This run uses the IHP SG13G2 PDK with a modified .lib file. The gates' delay, capacitance and power values were changed, so the results differ from those of the original IHP SG13G2. The other PDK files (.lef, .gds, wire RC) are unchanged.

[config.mk]
export PLATFORM = ihp-sg13g2
export DESIGN_NAME = display_driver_flat
export DESIGN_NICKNAME = d
export VERILOG_FILES = /design/src/rtl/display_driver_if.sv /design/src/rtl/display_driver.sv /design/src/flat_wrapper.sv
export SDC_FILE = /design/constraint.sdc
export NUM_CORES = 1
export LEC_CHECK = 0
export ABC_CLOCK_PERIOD_IN_PS = 2800
export BUFFER_PORTS_ARGS = -buffer_cell sg13g2_buf_2
export CORE_UTILIZATION = 42
export CTS_CLUSTER_SIZE = 4
export DETAILED_ROUTE_END_ITERATION = 6
export LIB_FILES = /design/modified/sg13g2_stdcell_typ_1p20V_25C.lib
export MAX_ROUTING_LAYER = Metal4
export PLACE_DENSITY = 0.67
export RECOVER_POWER = 100
export SLEW_MARGIN = 0
export SYNTH_ARGS = -nofsm -noshare
export SYNTH_HDL_FRONTEND = slang
export SYNTH_SLANG_ARGS = --single-unit
[constraint.sdc]
create_clock -name i_clk -period 2.8 [get_ports i_clk]
set_clock_uncertainty 0.2 [all_clocks]
set_input_delay 0.42 -clock i_clk [delete_from_list [all_inputs] [get_ports i_clk]]
set_output_delay 0.42 -clock i_clk [all_outputs]
set_load 0.01 [all_outputs]
[src/rtl/display_driver_if.sv]
// Bundles the command/data inputs and segment/digit outputs of the
// multiplexed 7-segment display driver.
//   i_comm [10:0]      : {brightness[2:0], enable mask[3:0], blink mask[3:0]}
//   i_data [SIZE*8-1:0]: byte d is the raw segment pattern of digit d
//   o_seg  [7:0]       : shared segment bus, active-high (bit 7 = dp)
//   o_dig  [SIZE-1:0]  : digit select, one-hot or all-zero, active-high
// master = clock/menu logic side, slave = the display driver.
interface display_driver_if #(
  parameter int SIZE = 4
);
  logic [10:0]         i_comm;
  logic [SIZE*8-1:0]   i_data;
  logic [7:0]          o_seg;
  logic [SIZE-1:0]     o_dig;

  modport master (
    output i_comm,
    output i_data,
    input  o_seg,
    input  o_dig
  );

  modport slave (
    input  i_comm,
    input  i_data,
    output o_seg,
    output o_dig
  );
endinterface

[src/rtl/display_driver.sv]
// Multiplexed 7-segment display driver.
// Scans SIZE digits in order 0..SIZE-1. Each digit slot is 8 PWM sub-steps
// of TICK clocks each; a digit is lit on sub-steps s <= brightness, when its
// enable bit is set, and when it is not in the dark half of its blink phase.
// Inputs are used unlatched; outputs are registered (1-cycle latency).
// Ports:
//   i_clk   : system clock, rising edge
//   i_rst_n : asynchronous active-low reset (clears counters and outputs)
//   bus     : display_driver_if slave modport (i_comm, i_data, o_seg, o_dig)
module display_driver #(
  parameter int SIZE       = 4,
  parameter int TICK       = 1,
  parameter int BLINK_LOG2 = 24
) (
  input  logic             i_clk,
  input  logic             i_rst_n,
  display_driver_if.slave  bus
);

  localparam int TW = (TICK > 1) ? $clog2(TICK) : 1;
  localparam int DW = (SIZE > 1) ? $clog2(SIZE) : 1;

  logic [TW-1:0]         t_q, t_d;
  logic [2:0]            s_q, s_d;
  logic [DW-1:0]         d_q, d_d;
  logic [BLINK_LOG2:0]   c_q, c_d;
  logic [7:0]            seg_q, seg_d;
  logic [SIZE-1:0]       dig_q, dig_d;

  logic [3:0]            en_mask;
  logic [3:0]            blink_mask;
  logic [2:0]            bright;
  logic                  lit;

  // Per-digit segment bytes, unpacked for readable selection.
  logic [7:0]            digit_byte [SIZE];

  genvar gi;
  generate
    for (gi = 0; gi < SIZE; gi++) begin : g_bytes
      assign digit_byte[gi] = bus.i_data[gi*8 +: 8];
    end
  endgenerate

  assign bright     = bus.i_comm[10:8];
  assign en_mask    = bus.i_comm[7:4];
  assign blink_mask = bus.i_comm[3:0];

  // Mask bits at or above SIZE are never selected because d_q < SIZE.
  assign lit = en_mask[d_q]
             & ~(blink_mask[d_q] & c_q[BLINK_LOG2])
             & (s_q <= bright);

  // Scan counters: t rolls into s, s rolls into d.
  always_comb begin
    t_d = t_q + 1'b1;
    s_d = s_q;
    d_d = d_q;
    c_d = c_q + 1'b1;
    if (t_q == TW'(TICK - 1)) begin
      t_d = '0;
      s_d = s_q + 3'd1;
      if (s_q == 3'd7) begin
        if (d_q == DW'(SIZE - 1)) begin
          d_d = '0;
        end else begin
          d_d = d_q + 1'b1;
        end
      end
    end
  end

  // Output image computed from the pre-increment scan position.
  always_comb begin
    seg_d = '0;
    dig_d = '0;
    if (lit) begin
      seg_d = digit_byte[d_q];
      dig_d = SIZE'(1) << d_q;
    end
  end

  always_ff @(posedge i_clk or negedge i_rst_n) begin
    if (!i_rst_n) begin
      t_q   <= '0;
      s_q   <= '0;
      d_q   <= '0;
      c_q   <= '0;
      seg_q <= '0;
      dig_q <= '0;
    end else begin
      t_q   <= t_d;
      s_q   <= s_d;
      d_q   <= d_d;
      c_q   <= c_d;
      seg_q <= seg_d;
      dig_q <= dig_d;
    end
  end

  assign bus.o_seg = seg_q;
  assign bus.o_dig = dig_q;

endmodule

[src/flat_wrapper.sv]
// flat-port wrapper written by rule: the top's interface ports become plain ports
module display_driver_flat 
#(
  parameter int SIZE       = 4,
  parameter int TICK       = 1,
  parameter int BLINK_LOG2 = 24
)
  (i_clk, i_rst_n, bus_i_comm, bus_i_data, bus_o_seg, bus_o_dig);
  display_driver_if #(.SIZE(SIZE)) bus_i ();
  input  logic i_clk;
  input  logic i_rst_n;
  input wire logic [$bits(bus_i.i_comm)-1:0] bus_i_comm;
  input wire logic [$bits(bus_i.i_data)-1:0] bus_i_data;
  output wire logic [$bits(bus_i.o_seg)-1:0] bus_o_seg;
  output wire logic [$bits(bus_i.o_dig)-1:0] bus_o_dig;
  assign bus_i.i_comm = bus_i_comm;
  assign bus_i.i_data = bus_i_data;
  assign bus_o_seg = bus_i.o_seg;
  assign bus_o_dig = bus_i.o_dig;
  display_driver #(.SIZE(SIZE), .TICK(TICK), .BLINK_LOG2(BLINK_LOG2)) u_core (.i_clk(i_clk), .i_rst_n(i_rst_n), .bus(bus_i));
endmodule
[ihp-sg13g2_excerpts/config.mk]
# From ihp-sg13g2/config.mk (excerpt)
# A value set with ?= is a default, which the design's own settings replace.
export DONT_USE_CELLS += \
sg13g2_lgcp_1 \
sg13g2_sighold \
sg13g2_slgcp_1 \
sg13g2_dfrbp_2
export IO_PLACER_V ?= Metal2
export IO_PLACER_H ?= Metal3
export CORE_MARGIN ?= 17.5
export PLACE_DENSITY ?= 0.65
export MIN_ROUTING_LAYER    ?= Metal2
export MAX_ROUTING_LAYER    ?= Metal5
[ihp-sg13g2_excerpts/tech.lef]
# From ihp-sg13g2/lef/sg13g2_tech.lef (excerpt)
LAYER Metal2
  TYPE ROUTING ;
  DIRECTION VERTICAL ;
  PITCH 0.48 ;
  WIDTH 0.20 ;
END Metal2
LAYER Metal3
  TYPE ROUTING ;
  DIRECTION HORIZONTAL ;
  PITCH 0.42 ;
  WIDTH 0.20 ;
END Metal3
LAYER Metal4
  TYPE ROUTING ;
  DIRECTION VERTICAL ;
  PITCH 0.48 ;
  WIDTH 0.20 ;
END Metal4
LAYER Metal5
  TYPE ROUTING ;
  DIRECTION HORIZONTAL ;
  PITCH 0.42 ;
  WIDTH 0.20 ;
END Metal5
# From ihp-sg13g2/lef/sg13g2_stdcell.lef (excerpt)
SITE CoreSite
  CLASS CORE ;
  SIZE 0.48 BY 3.78 ;
END CoreSite
[ihp-sg13g2_excerpts/setRC.tcl]
# From ihp-sg13g2/setRC.tcl (excerpt)
# kohm/um and pF/um, for estimates until the routed wires are extracted.
set_layer_rc -layer Metal2 -resistance 2.53519E-03 -capacitance 1.69121E-04
set_layer_rc -layer Metal3 -resistance 1.54329E-03 -capacitance 1.82832E-04
set_layer_rc -layer Metal4 -resistance 6.31424E-04 -capacitance 1.66454E-04
set_layer_rc -layer Metal5 -resistance 6.84051E-04 -capacitance 8.57431E-05
set_wire_rc -signal -resistance 2.07259E-03 -capacitance 1.73072E-04
set_wire_rc -clock -resistance 2.48603E-03 -capacitance 1.44812E-04
[ihp-sg13g2_excerpts/modified/cells.lib]
/* modified .lib (not the original values) */
/* An excerpt, not the whole library; the values are the modified ones that the flow read. It holds,
   for a selection of cell families, the type with the most total area after synthesis. Some cells
   of the worst setup path after synthesis are included. Some of that path's arcs have their delay
   table, with only the index points near the path's slews and loads. Where several tables fit an
   arc's edges, the slowest sets its delay; tables that set no delay on this path are left out.
   Further tables are examples, with their first few index points only. Other cells, attributes and
   tables are omitted. */
/* /design/modified/sg13g2_stdcell_typ_1p20V_25C.lib (modified) */
library (sg13g2_stdcell_typ_1p20V_25C) {
  delay_model : table_lookup;
  capacitive_load_unit (1,pf);
  leakage_power_unit : "1pW";
  time_unit : "1ns";
  voltage_unit : "1V";
  nom_voltage : 1.2;
  power_lut_template (POWER_7x7ds1) {
    variable_1 : input_transition_time;
    variable_2 : total_output_net_capacitance;
  }
  lu_table_template (TIMING_DELAY_7x7ds1) {
    variable_1 : input_net_transition;
    variable_2 : total_output_net_capacitance;
  }
  power_lut_template (passive_POWER_7x1ds1) {
    variable_1 : input_transition_time;
  }
  cell (sg13g2_a22oi_1) {
    area : 10.8486;
    cell_leakage_power : 141.642;
    pin (Y) {
      direction : "output";
      function : "!((A1*A2)+(B1*B2))";
      timing () {
        related_pin : "A1";
        timing_sense : negative_unate;
        timing_type : combinational;
        cell_rise (TIMING_DELAY_7x7ds1) {
          index_1 ("0.0186, 0.0966, 0.174");
          index_2 ("0.001, 0.0234, 0.039");
          values ( \
            "0.0740832, 0.254204, 0.377765", \
            "0.112378, 0.299833, 0.423905", \
            "0.135151, 0.337813, 0.462996" \
          );
        }
      }
    }
    pin (A1) {
      direction : "input";
      capacitance : 0.00232771;
      rise_capacitance : 0.00231043;
      fall_capacitance : 0.00234499;
    }
    pin (A2) {
      direction : "input";
      capacitance : 0.00232177;
      rise_capacitance : 0.0023603;
      fall_capacitance : 0.00228325;
    }
    pin (B1) {
      direction : "input";
      capacitance : 0.0022784;
      rise_capacitance : 0.00238129;
      fall_capacitance : 0.00217553;
    }
    pin (B2) {
      direction : "input";
      capacitance : 0.00226154;
      rise_capacitance : 0.00230909;
      fall_capacitance : 0.002214;
    }
  }
  cell (sg13g2_and3_1) {
    area : 12.7008;
    cell_leakage_power : 268.391;
    pin (X) {
      direction : "output";
      function : "(A*B*C)";
      timing () {
        related_pin : "A";
        timing_sense : positive_unate;
        timing_type : combinational;
        cell_rise (TIMING_DELAY_7x7ds1) {
          index_1 ("0.0186, 0.0966");
          index_2 ("0.001, 0.0234, 0.039");
          values ( \
            "0.116871, 0.21516, 0.272312", \
            "0.15821, 0.257163, 0.31469" \
          );
        }
      }
    }
    pin (A) {
      direction : "input";
      capacitance : 0.00243429;
      rise_capacitance : 0.00242746;
      fall_capacitance : 0.00244112;
    }
    pin (B) {
      direction : "input";
      capacitance : 0.00241383;
      rise_capacitance : 0.00245427;
      fall_capacitance : 0.0023734;
    }
    pin (C) {
      direction : "input";
      capacitance : 0.00242158;
      rise_capacitance : 0.00247355;
      fall_capacitance : 0.00236962;
    }
  }
  cell (sg13g2_buf_1) {
    area : 7.2576;
    cell_leakage_power : 168.785;
    pin (X) {
      direction : "output";
      function : "A";
      timing () {
        related_pin : "A";
        timing_sense : positive_unate;
        timing_type : combinational;
        cell_rise (TIMING_DELAY_7x7ds1) {
          index_1 ("0.0186, 0.0966, 0.174");
          index_2 ("0.001, 0.0234");
          values ( \
            "0.0377727, 0.0876394", \
            "0.0630605, 0.113413", \
            "0.0788789, 0.129792" \
          );
        }
      }
    }
    pin (A) {
      direction : "input";
      capacitance : 0.00192388;
      rise_capacitance : 0.00194882;
      fall_capacitance : 0.00189894;
    }
  }
  cell (sg13g2_dfrbpq_1) {
    area : 48.9888;
    cell_leakage_power : 862.772;
    pin (Q) {
      direction : "output";
      function : "IQ";
      timing () {
        related_pin : "CLK";
        timing_sense : non_unate;
        timing_type : rising_edge;
        cell_rise (TIMING_DELAY_7x7ds1) {
          index_1 ("0.0186, 0.0966, 0.174");
          index_2 ("0.001, 0.0234");
          values ( \
            "0.181322, 0.257005", \
            "0.224904, 0.301254", \
            "0.25468, 0.33089" \
          );
        }
      }
    }
    pin (CLK) {
      direction : "input";
      capacitance : 0.00276968;
      rise_capacitance : 0.00296935;
      fall_capacitance : 0.00253673;
      internal_power () {
        rise_power (passive_POWER_7x1ds1) {
          index_1 ("0.0186, 0.0966, 0.174");
          values ( \
            "0.00905838, 0.00874161, 0.00876326" \
          );
        }
      }
    }
    pin (D) {
      direction : "input";
      capacitance : 0.00141962;
      rise_capacitance : 0.00140953;
      fall_capacitance : 0.00142972;
    }
    pin (RESET_B) {
      direction : "input";
      capacitance : 0.00508666;
      rise_capacitance : 0.00509659;
      fall_capacitance : 0.00507838;
    }
    ff (IQ,IQN) {
      clear : "RESET_B'";
      clocked_on : "CLK";
      next_state : "D";
    }
  }
  cell (sg13g2_inv_1) {
    area : 5.4432;
    cell_leakage_power : 79.384;
    pin (Y) {
      direction : "output";
      function : "!(A)";
      timing () {
        related_pin : "A";
        timing_sense : negative_unate;
        timing_type : combinational;
        cell_rise (TIMING_DELAY_7x7ds1) {
          index_1 ("0.0186, 0.0966, 0.174");
          index_2 ("0.001, 0.0234, 0.039");
          values ( \
            "0.0257059, 0.106121, 0.160171", \
            "0.0497917, 0.159224, 0.215427", \
            "0.0618241, 0.201288, 0.264046" \
          );
        }
      }
    }
    pin (A) {
      direction : "input";
      capacitance : 0.00272408;
      rise_capacitance : 0.00277324;
      fall_capacitance : 0.00267492;
    }
  }
  cell (sg13g2_mux4_1) {
    area : 38.1024;
    cell_leakage_power : 567.269;
    pin (X) {
      direction : "output";
      function : "(A0*(!S0*!S1))+(A1*(S0*!S1))+(A2*(!S0*S1))+(A3*(S0*S1))";
      timing () {
        related_pin : "A0";
        timing_sense : positive_unate;
        timing_type : combinational;
        cell_rise (TIMING_DELAY_7x7ds1) {
          index_1 ("0.0186, 0.0966");
          index_2 ("0.001, 0.0234, 0.039");
          values ( \
            "0.149867, 0.236721, 0.285735", \
            "0.185786, 0.272787, 0.321819" \
          );
        }
      }
      internal_power () {
        related_pin : "S1";
        rise_power (POWER_7x7ds1) {
          index_1 ("0.0186, 0.0966, 0.174");
          index_2 ("0.001, 0.0234");
          values ( \
            "0.00981614, 0.0102111", \
            "0.0102034, 0.0106818", \
            "0.0105624, 0.0109242" \
          );
        }
      }
    }
    pin (A0) {
      direction : "input";
      capacitance : 0.00244851;
      rise_capacitance : 0.00248677;
      fall_capacitance : 0.00241025;
    }
    pin (A1) {
      direction : "input";
      capacitance : 0.00242857;
      rise_capacitance : 0.00246448;
      fall_capacitance : 0.00239267;
    }
    pin (A2) {
      direction : "input";
      capacitance : 0.00244732;
      rise_capacitance : 0.00248406;
      fall_capacitance : 0.00241058;
    }
    pin (A3) {
      direction : "input";
      capacitance : 0.00250167;
      rise_capacitance : 0.00253738;
      fall_capacitance : 0.00246595;
    }
    pin (S0) {
      direction : "input";
      capacitance : 0.00725893;
      rise_capacitance : 0.00865098;
      fall_capacitance : 0.00586687;
    }
    pin (S1) {
      direction : "input";
      capacitance : 0.00441588;
      rise_capacitance : 0.0044645;
      fall_capacitance : 0.00436726;
    }
  }
  cell (sg13g2_nand3_1) {
    area : 9.072;
    cell_leakage_power : 95.0314;
    pin (Y) {
      direction : "output";
      function : "!(A*B*C)";
    }
    pin (A) {
      direction : "input";
      capacitance : 0.00308135;
      rise_capacitance : 0.00311984;
      fall_capacitance : 0.00304287;
    }
    pin (B) {
      direction : "input";
      capacitance : 0.00322015;
      rise_capacitance : 0.00333295;
      fall_capacitance : 0.00310735;
    }
    pin (C) {
      direction : "input";
      capacitance : 0.00318771;
      rise_capacitance : 0.00331727;
      fall_capacitance : 0.00305816;
    }
  }
  cell (sg13g2_nand4_1) {
    area : 10.8864;
    pin (Y) {
      direction : "output";
      function : "!(A*B*C*D)";
      timing () {
        related_pin : "B";
        timing_sense : negative_unate;
        timing_type : combinational;
        cell_fall (TIMING_DELAY_7x7ds1) {
          index_1 ("0.0186, 0.0966");
          index_2 ("0.001, 0.0234");
          values ( \
            "0.098288, 0.343893", \
            "0.134004, 0.38809" \
          );
        }
      }
      timing () {
        related_pin : "D";
        timing_sense : negative_unate;
        timing_type : combinational;
        cell_fall (TIMING_DELAY_7x7ds1) {
          index_1 ("0.174, 0.3294");
          index_2 ("0.001, 0.0234, 0.039");
          values ( \
            "0.17457, 0.432542, 0.6029", \
            "0.210436, 0.488541, 0.663182" \
          );
        }
      }
    }
    pin (A) {
      direction : "input";
      capacitance : 0.003072;
      rise_capacitance : 0.00310564;
      fall_capacitance : 0.00303835;
    }
    pin (B) {
      direction : "input";
      capacitance : 0.00322106;
      rise_capacitance : 0.00332447;
      fall_capacitance : 0.00311765;
    }
    pin (C) {
      direction : "input";
      capacitance : 0.0032411;
      rise_capacitance : 0.00335811;
      fall_capacitance : 0.0031241;
    }
    pin (D) {
      direction : "input";
      capacitance : 0.00320929;
      rise_capacitance : 0.00333976;
      fall_capacitance : 0.00307884;
    }
  }
  cell (sg13g2_nor3_1) {
    area : 9.072;
    cell_leakage_power : 136.921;
    pin (Y) {
      direction : "output";
      function : "!(A+B+C)";
    }
    pin (A) {
      direction : "input";
      capacitance : 0.00304109;
      rise_capacitance : 0.00299983;
      fall_capacitance : 0.00308234;
    }
    pin (B) {
      direction : "input";
      capacitance : 0.00305248;
      rise_capacitance : 0.00304278;
      fall_capacitance : 0.0030622;
    }
    pin (C) {
      direction : "input";
      capacitance : 0.00292775;
      rise_capacitance : 0.00300594;
      fall_capacitance : 0.00284955;
    }
  }
  cell (sg13g2_nor4_2) {
    area : 21.7728;
    pin (Y) {
      direction : "output";
      function : "!(A+B+C+D)";
      timing () {
        related_pin : "A";
        timing_sense : negative_unate;
        timing_type : combinational;
        cell_rise (TIMING_DELAY_7x7ds1) {
          index_1 ("0.3294, 0.6408");
          index_2 ("0.001, 0.0468");
          values ( \
            "0.126675, 0.335501", \
            "0.14561, 0.377029" \
          );
        }
      }
    }
    pin (A) {
      direction : "input";
      capacitance : 0.00581647;
      rise_capacitance : 0.00574927;
      fall_capacitance : 0.00588365;
    }
    pin (B) {
      direction : "input";
      capacitance : 0.00577433;
      rise_capacitance : 0.00575681;
      fall_capacitance : 0.00579185;
    }
    pin (C) {
      direction : "input";
      capacitance : 0.00572878;
      rise_capacitance : 0.00575715;
      fall_capacitance : 0.00570041;
    }
    pin (D) {
      direction : "input";
      capacitance : 0.00558931;
      rise_capacitance : 0.00577587;
      fall_capacitance : 0.00540275;
    }
  }
  cell (sg13g2_o21ai_1) {
    area : 9.072;
    cell_leakage_power : 140.57;
    pin (Y) {
      direction : "output";
      function : "!((A1+A2)*B1)";
      timing () {
        related_pin : "A1";
        timing_sense : negative_unate;
        timing_type : combinational;
        cell_rise (TIMING_DELAY_7x7ds1) {
          index_1 ("0.0186, 0.0966");
          index_2 ("0.001, 0.0234");
          values ( \
            "0.0621626, 0.207973", \
            "0.0886739, 0.23811" \
          );
        }
      }
    }
    pin (A1) {
      direction : "input";
      capacitance : 0.00323669;
      rise_capacitance : 0.00332561;
      fall_capacitance : 0.00314776;
    }
    pin (A2) {
      direction : "input";
      capacitance : 0.00320698;
      rise_capacitance : 0.00338644;
      fall_capacitance : 0.00302751;
    }
    pin (B1) {
      direction : "input";
      capacitance : 0.00308124;
      rise_capacitance : 0.00316764;
      fall_capacitance : 0.00299485;
    }
  }
  cell (sg13g2_xnor2_1) {
    area : 14.5152;
    cell_leakage_power : 245.406;
    pin (Y) {
      direction : "output";
      function : "!(A^B)";
      timing () {
        related_pin : "B";
        timing_sense : positive_unate;
        timing_type : combinational;
        when : "A";
        cell_fall (TIMING_DELAY_7x7ds1) {
          index_1 ("0.0186, 0.0966, 0.174");
          index_2 ("0.001, 0.0234");
          values ( \
            "0.0640265, 0.145239", \
            "0.0925226, 0.175883", \
            "0.111026, 0.195416" \
          );
        }
      }
      internal_power () {
        related_pin : "B";
        rise_power (POWER_7x7ds1) {
          index_1 ("0.0186, 0.0966, 0.174");
          index_2 ("0.001, 0.0234");
          values ( \
            "0.0093865, 0.00934749", \
            "0.00898861, 0.00917464", \
            "0.0089952, 0.00919109" \
          );
        }
      }
    }
    pin (A) {
      direction : "input";
      capacitance : 0.00528448;
      rise_capacitance : 0.00531568;
      fall_capacitance : 0.00525328;
    }
    pin (B) {
      direction : "input";
      capacitance : 0.00478301;
      rise_capacitance : 0.00480303;
      fall_capacitance : 0.00476299;
    }
  }
}
Results with the modified .lib:
## The excerpt's cells in the synthesized netlist

Instances and area:

| cell type | count | area (µm²) |
|---|---|---|
| dfrbpq_1 | 42 | 2057.5 |
| mux4_1 | 9 | 342.9 |
| xnor2_1 | 21 | 304.8 |
| nand3_1 | 10 | 90.7 |
| nand4_1 | 8 | 87.1 |
| nor3_1 | 9 | 81.6 |
| inv_1 | 14 | 76.2 |
| buf_1 | 5 | 36.3 |
| and3_1 | 2 | 25.4 |
| nor4_2 | 1 | 21.8 |
| o21ai_1 | 2 | 18.1 |
| a22oi_1 | 1 | 10.8 |
| types not in the excerpt (10) | 34 | 352.0 |
| all cells | 158 | 3505.4 |

## Worst setup path after synthesis, arc by arc

Ideal clock, no wire load.

- Kind: register to register
- Launch clock arrival: 0.0000 ns

Arc by arc:

| cell type | timing arc | edge in and out | input slew (ns) | load capacitance (pF) | arc delay (ns) |
|---|---|---|---|---|---|
| dfrbpq_1 | CLK -> Q | rise -> rise | 0.0000 | 0.0149 | 0.2177 |
| nand4_1 | B -> Y | rise -> fall | 0.0817 | 0.0197 | 0.3375 |
| nor4_2 | A -> Y | fall -> rise | 0.3414 | 0.0313 | 0.2661 |
| nand4_1 | D -> Y | rise -> fall | 0.2367 | 0.0048 | 0.2338 |
| xnor2_1 | B -> Y | fall -> fall | 0.1420 | 0.0014 | 0.1050 |

- Arrival: 1.1600 ns
- Required time: 2.4588 ns
- Path slack: 1.2988 ns

Results with the modified .lib:
==> impl_metrics.json <==
{
  "fmax_mhz": 608.8,
  "tightest_slew_ns": 0.3679,
  "rows": 23,
  "cts_resized": 0,
  "ys_top_cells_by_count": "dfrbpq_1 (42), xnor2_1 (21), inv_1 (14)",
  "hold_path.class": "flop to flop",
  "via_count": 1308,
  "cts_buffer_depth": 2,
  "yosysWarnings": 1,
  "h-tree-depth": 3,
  "grt_max_degree": 9,
  "grt_util_all_layers_pct": 7.441,
  "synthSimpleGateAreaFrac_pct": 14.60,
  "synth_area_leader_cell": "dfrbpq_1",
  "synthDistinctLibCells": 22,
  "startpoint_type": "flop",
  "die_w_um": 126.4,
  "start_util_pct": 44.44,
  "min_from": "u_core.c_q[15]$_DFF_PN0_",
  "area_growth_pct": 19.82,
  "endpoint_kind": "flop",
  "vdd_drop_max_v": 0.001490,
  "cts_hold_buf": 0,
  "fin_crit_sh_pct": 58.66,
  "synth_xor_area_share_pct": 11.59,
  "coreArea_um2": 7887,
  "crit_path_max_incr_delay_ns": 0.36,
  "ys_ff_latch": 42,
  "synth_area_um2": 3505,
  "yosysMostFrequentCell": "dfrbpq_1",
  "dr.pass1.iters": 4,
  "cp_slowest_cell": "nand4_1",
  "fin_tns_setup_ns": 0,
  "synth.avg_cell_area_um2": 22.19,
  "path_clk_slew_ns": 0.03,
  "path_buf_inv": 0,
  "synth_comb_area_leader": "simple AND/OR/NAND/NOR gates",
  "drc": 0,
  "overflow": 0,
  "fin_cells": 237,
  "crit_required_ns": 2.62,
  "cap_violations": 0,
  "post-place-ws_ns": 1.137,
  "holdPathStages": 1,
  "antenna_found_initial": 0,
  "cts_tree": "done",
  "rrSetupSlack_ns": 1.16,
  "ant_nets": 0,
  "synth_mux_area_share_pct": 10.82,
  "rr_startpoint": "u_core.c_q[0]$_DFF_PN0_",
  "netlist_instances": 158,
  "crit_fanout": 5,
  "wirelength_mm": 5.617,
  "die-height_um": 126.4,
  "cts_inserted_buffers": 9,
  "fanout_violations": 0,
  "gp_congestion": 0.7360,
  "slew_violations": 0,
  "dieArea_um2": 15970,
  "final_util_pct": 53.26,
  "setup_viol": 0,
  "worstPathArrival_ns": 1.46,
  "synth_nets": 203,
  "io_buffers": 56,
  "synth_compound_area_share_pct": 1.086,
  "critPathKind": "flop to flop",
  "finalCriticalPeriod_ns": 1.643,
  "p_per_area_nw_per_um2": 226.8,
  "first_global_vias": 1485,
  "fin_nets": 278,
  "root_buffer": "buf_4",
  "n_antenna_cell": 0,
  "crit_cells": 4,
  "reg2regPathDepth": 4,
  "hold_violations": 0,
  "crit_family": "simple AND/OR/NAND/NOR gates",
  "clock-sinks": 42,
  "cts_setup_buffers": 0,
  "drt_iter0_drc": 44,
  "nWellTaps": 0,
  "ys_seq_area_share_pct": 58.70,
  "crit_chain": "nand4_1, nor4_1, nand4_1, xnor2_1",
  "grt_pass1_wl_mm": 9.194,
  "post_drt_wl_per_cell_um": 23.70,
  "ios": 57,
  "rsz0062_at_grt": "no",
  "synth_ff_type": "dfrbpq_1",
  "drive_gt1_share_pct": 21.94,
  "total_power_uw": 952.6,
  "insertion_delay_ns": 0.16,
  "p_leak_nw": 246.2,
  "fin_ws_ns": 1.157,
  "dp_hpwl_mm": 4.468,
  "worstHoldEndpoint": "u_core.c_q[15]$_DFF_PN0_",
  "maxSlewHeadroom_pct": 85.33,
  "status": "finished clean",
  "placed_cells": 222,
  "vias_per_cell": 5.519,
  "r2r_end": "u_core.c_q[15]$_DFF_PN0_",
  "timing.critical_path.mode_cell": "nand4_1",
  "post-synth-top-area-fraction_pct": 58.70,
  "netlist_top_cells_area": "dfrbpq_1 (59%), mux4_1 (9.8%), xnor2_1 (8.7%), xor2_1 (2.9%), nand3_1 (2.6%)"
}
==> layout make-up <==
class                      instances  area, µm²
clock buffer                       9      130.6
clock inverter                     6      32.66
fill                             436       3687
inverter                          14      76.20
multi-input combinational         97       1325
sequential                        42       2058
timing repair buffer              69      578.8
==> per-stage QoR <==
stage | hold slack (ns) | area (µm²)
floorplan | 0.08431 | 3505
global placement | 0.09649 | 4072
detailed placement | 0.1006 | 4072
CTS | 0.1110 | 4235
global route | 0.1266 | 4200
finish | 0.1063 | 4200
==> cells in the final DEF (no fill, tap or decap) <==
master    count
mux4_1        9
mux2_1        2
inv_1        20
nor4_1        5
and2_1        1
nand4_1       8
a22oi_1       1
buf_1        26
dfrbpq_1     42
o21ai_1       2
and3_1        2
buf_4         9
nand3_1      10
nor2_1        3
xnor2_1      21
nand2_1      11
xor2_1        7
nor3_1        9
and4_1        1
a21oi_1       1
nand2b_1      2
buf_2        43
nor2b_1       2
==> report_power, final <==
group	switching (mW)	internal, mW
registers	0.000976	0.663
logic	0.0206	0.0276
clock network	0.126	0.115
==> layer usage <==
| metal | track usage, % | part of all wire (%) | routed length, µm |
|---|---|---|---|
| Metal5 | - | 0 | 0 |
| Metal2 | 13.49 | 53 | 2983 |
| Metal3 | 8.491 | 46 | 2587 |
| Metal4 | 0 | 0.82 | 46 |
==> flip-flops by register name, indices dropped and copies added, names as in the netlist <==
| name | flops |
|---|---|
| u_core.c_q | 25 |
| u_core.bus.o_seg | 8 |
| u_core.bus.o_dig | 4 |
| u_core.s_q | 3 |
| u_core.d_q | 2 |
==> kinds of logic after synthesis <==
kind of cell / Yosys count
DFF: 42
and+or+nand+nor: 54
muxes: 11
buffers and inverters: 19
AOI/OAI and AO/OA: 4
xor gates and xnor gates: 28
==> worst reg2reg max path: cells and delay by family, from the launching register on <==
family        cells  stage delay [ns]
simple gates      3             0.93
flops             1             0.26
xor+xnor          1             0.11
==> worst max path at each step <==
stage / from / endpoint / slack [ns]
CTS: u_core.c_q[0]$_DFF_PN0_ / u_core.c_q[15]$_DFF_PN0_ / 1.12
global route: u_core.c_q[0]$_DFF_PN0_ / u_core.c_q[15]$_DFF_PN0_ / 0.92
detailed placement: u_core.c_q[1]$_DFF_PN0_ / u_core.c_q[15]$_DFF_PN0_ / 1.14
finish: u_core.c_q[0]$_DFF_PN0_ / u_core.c_q[15]$_DFF_PN0_ / 1.16
global placement: u_core.c_q[0]$_DFF_PN0_ / u_core.c_q[15]$_DFF_PN0_ / 1.21
floorplan: u_core.c_q[1]$_DFF_PN0_ / u_core.c_q[22]$_DFF_PN0_ / 1.30
Note: power is estimated with default switching activity, not from simulation.
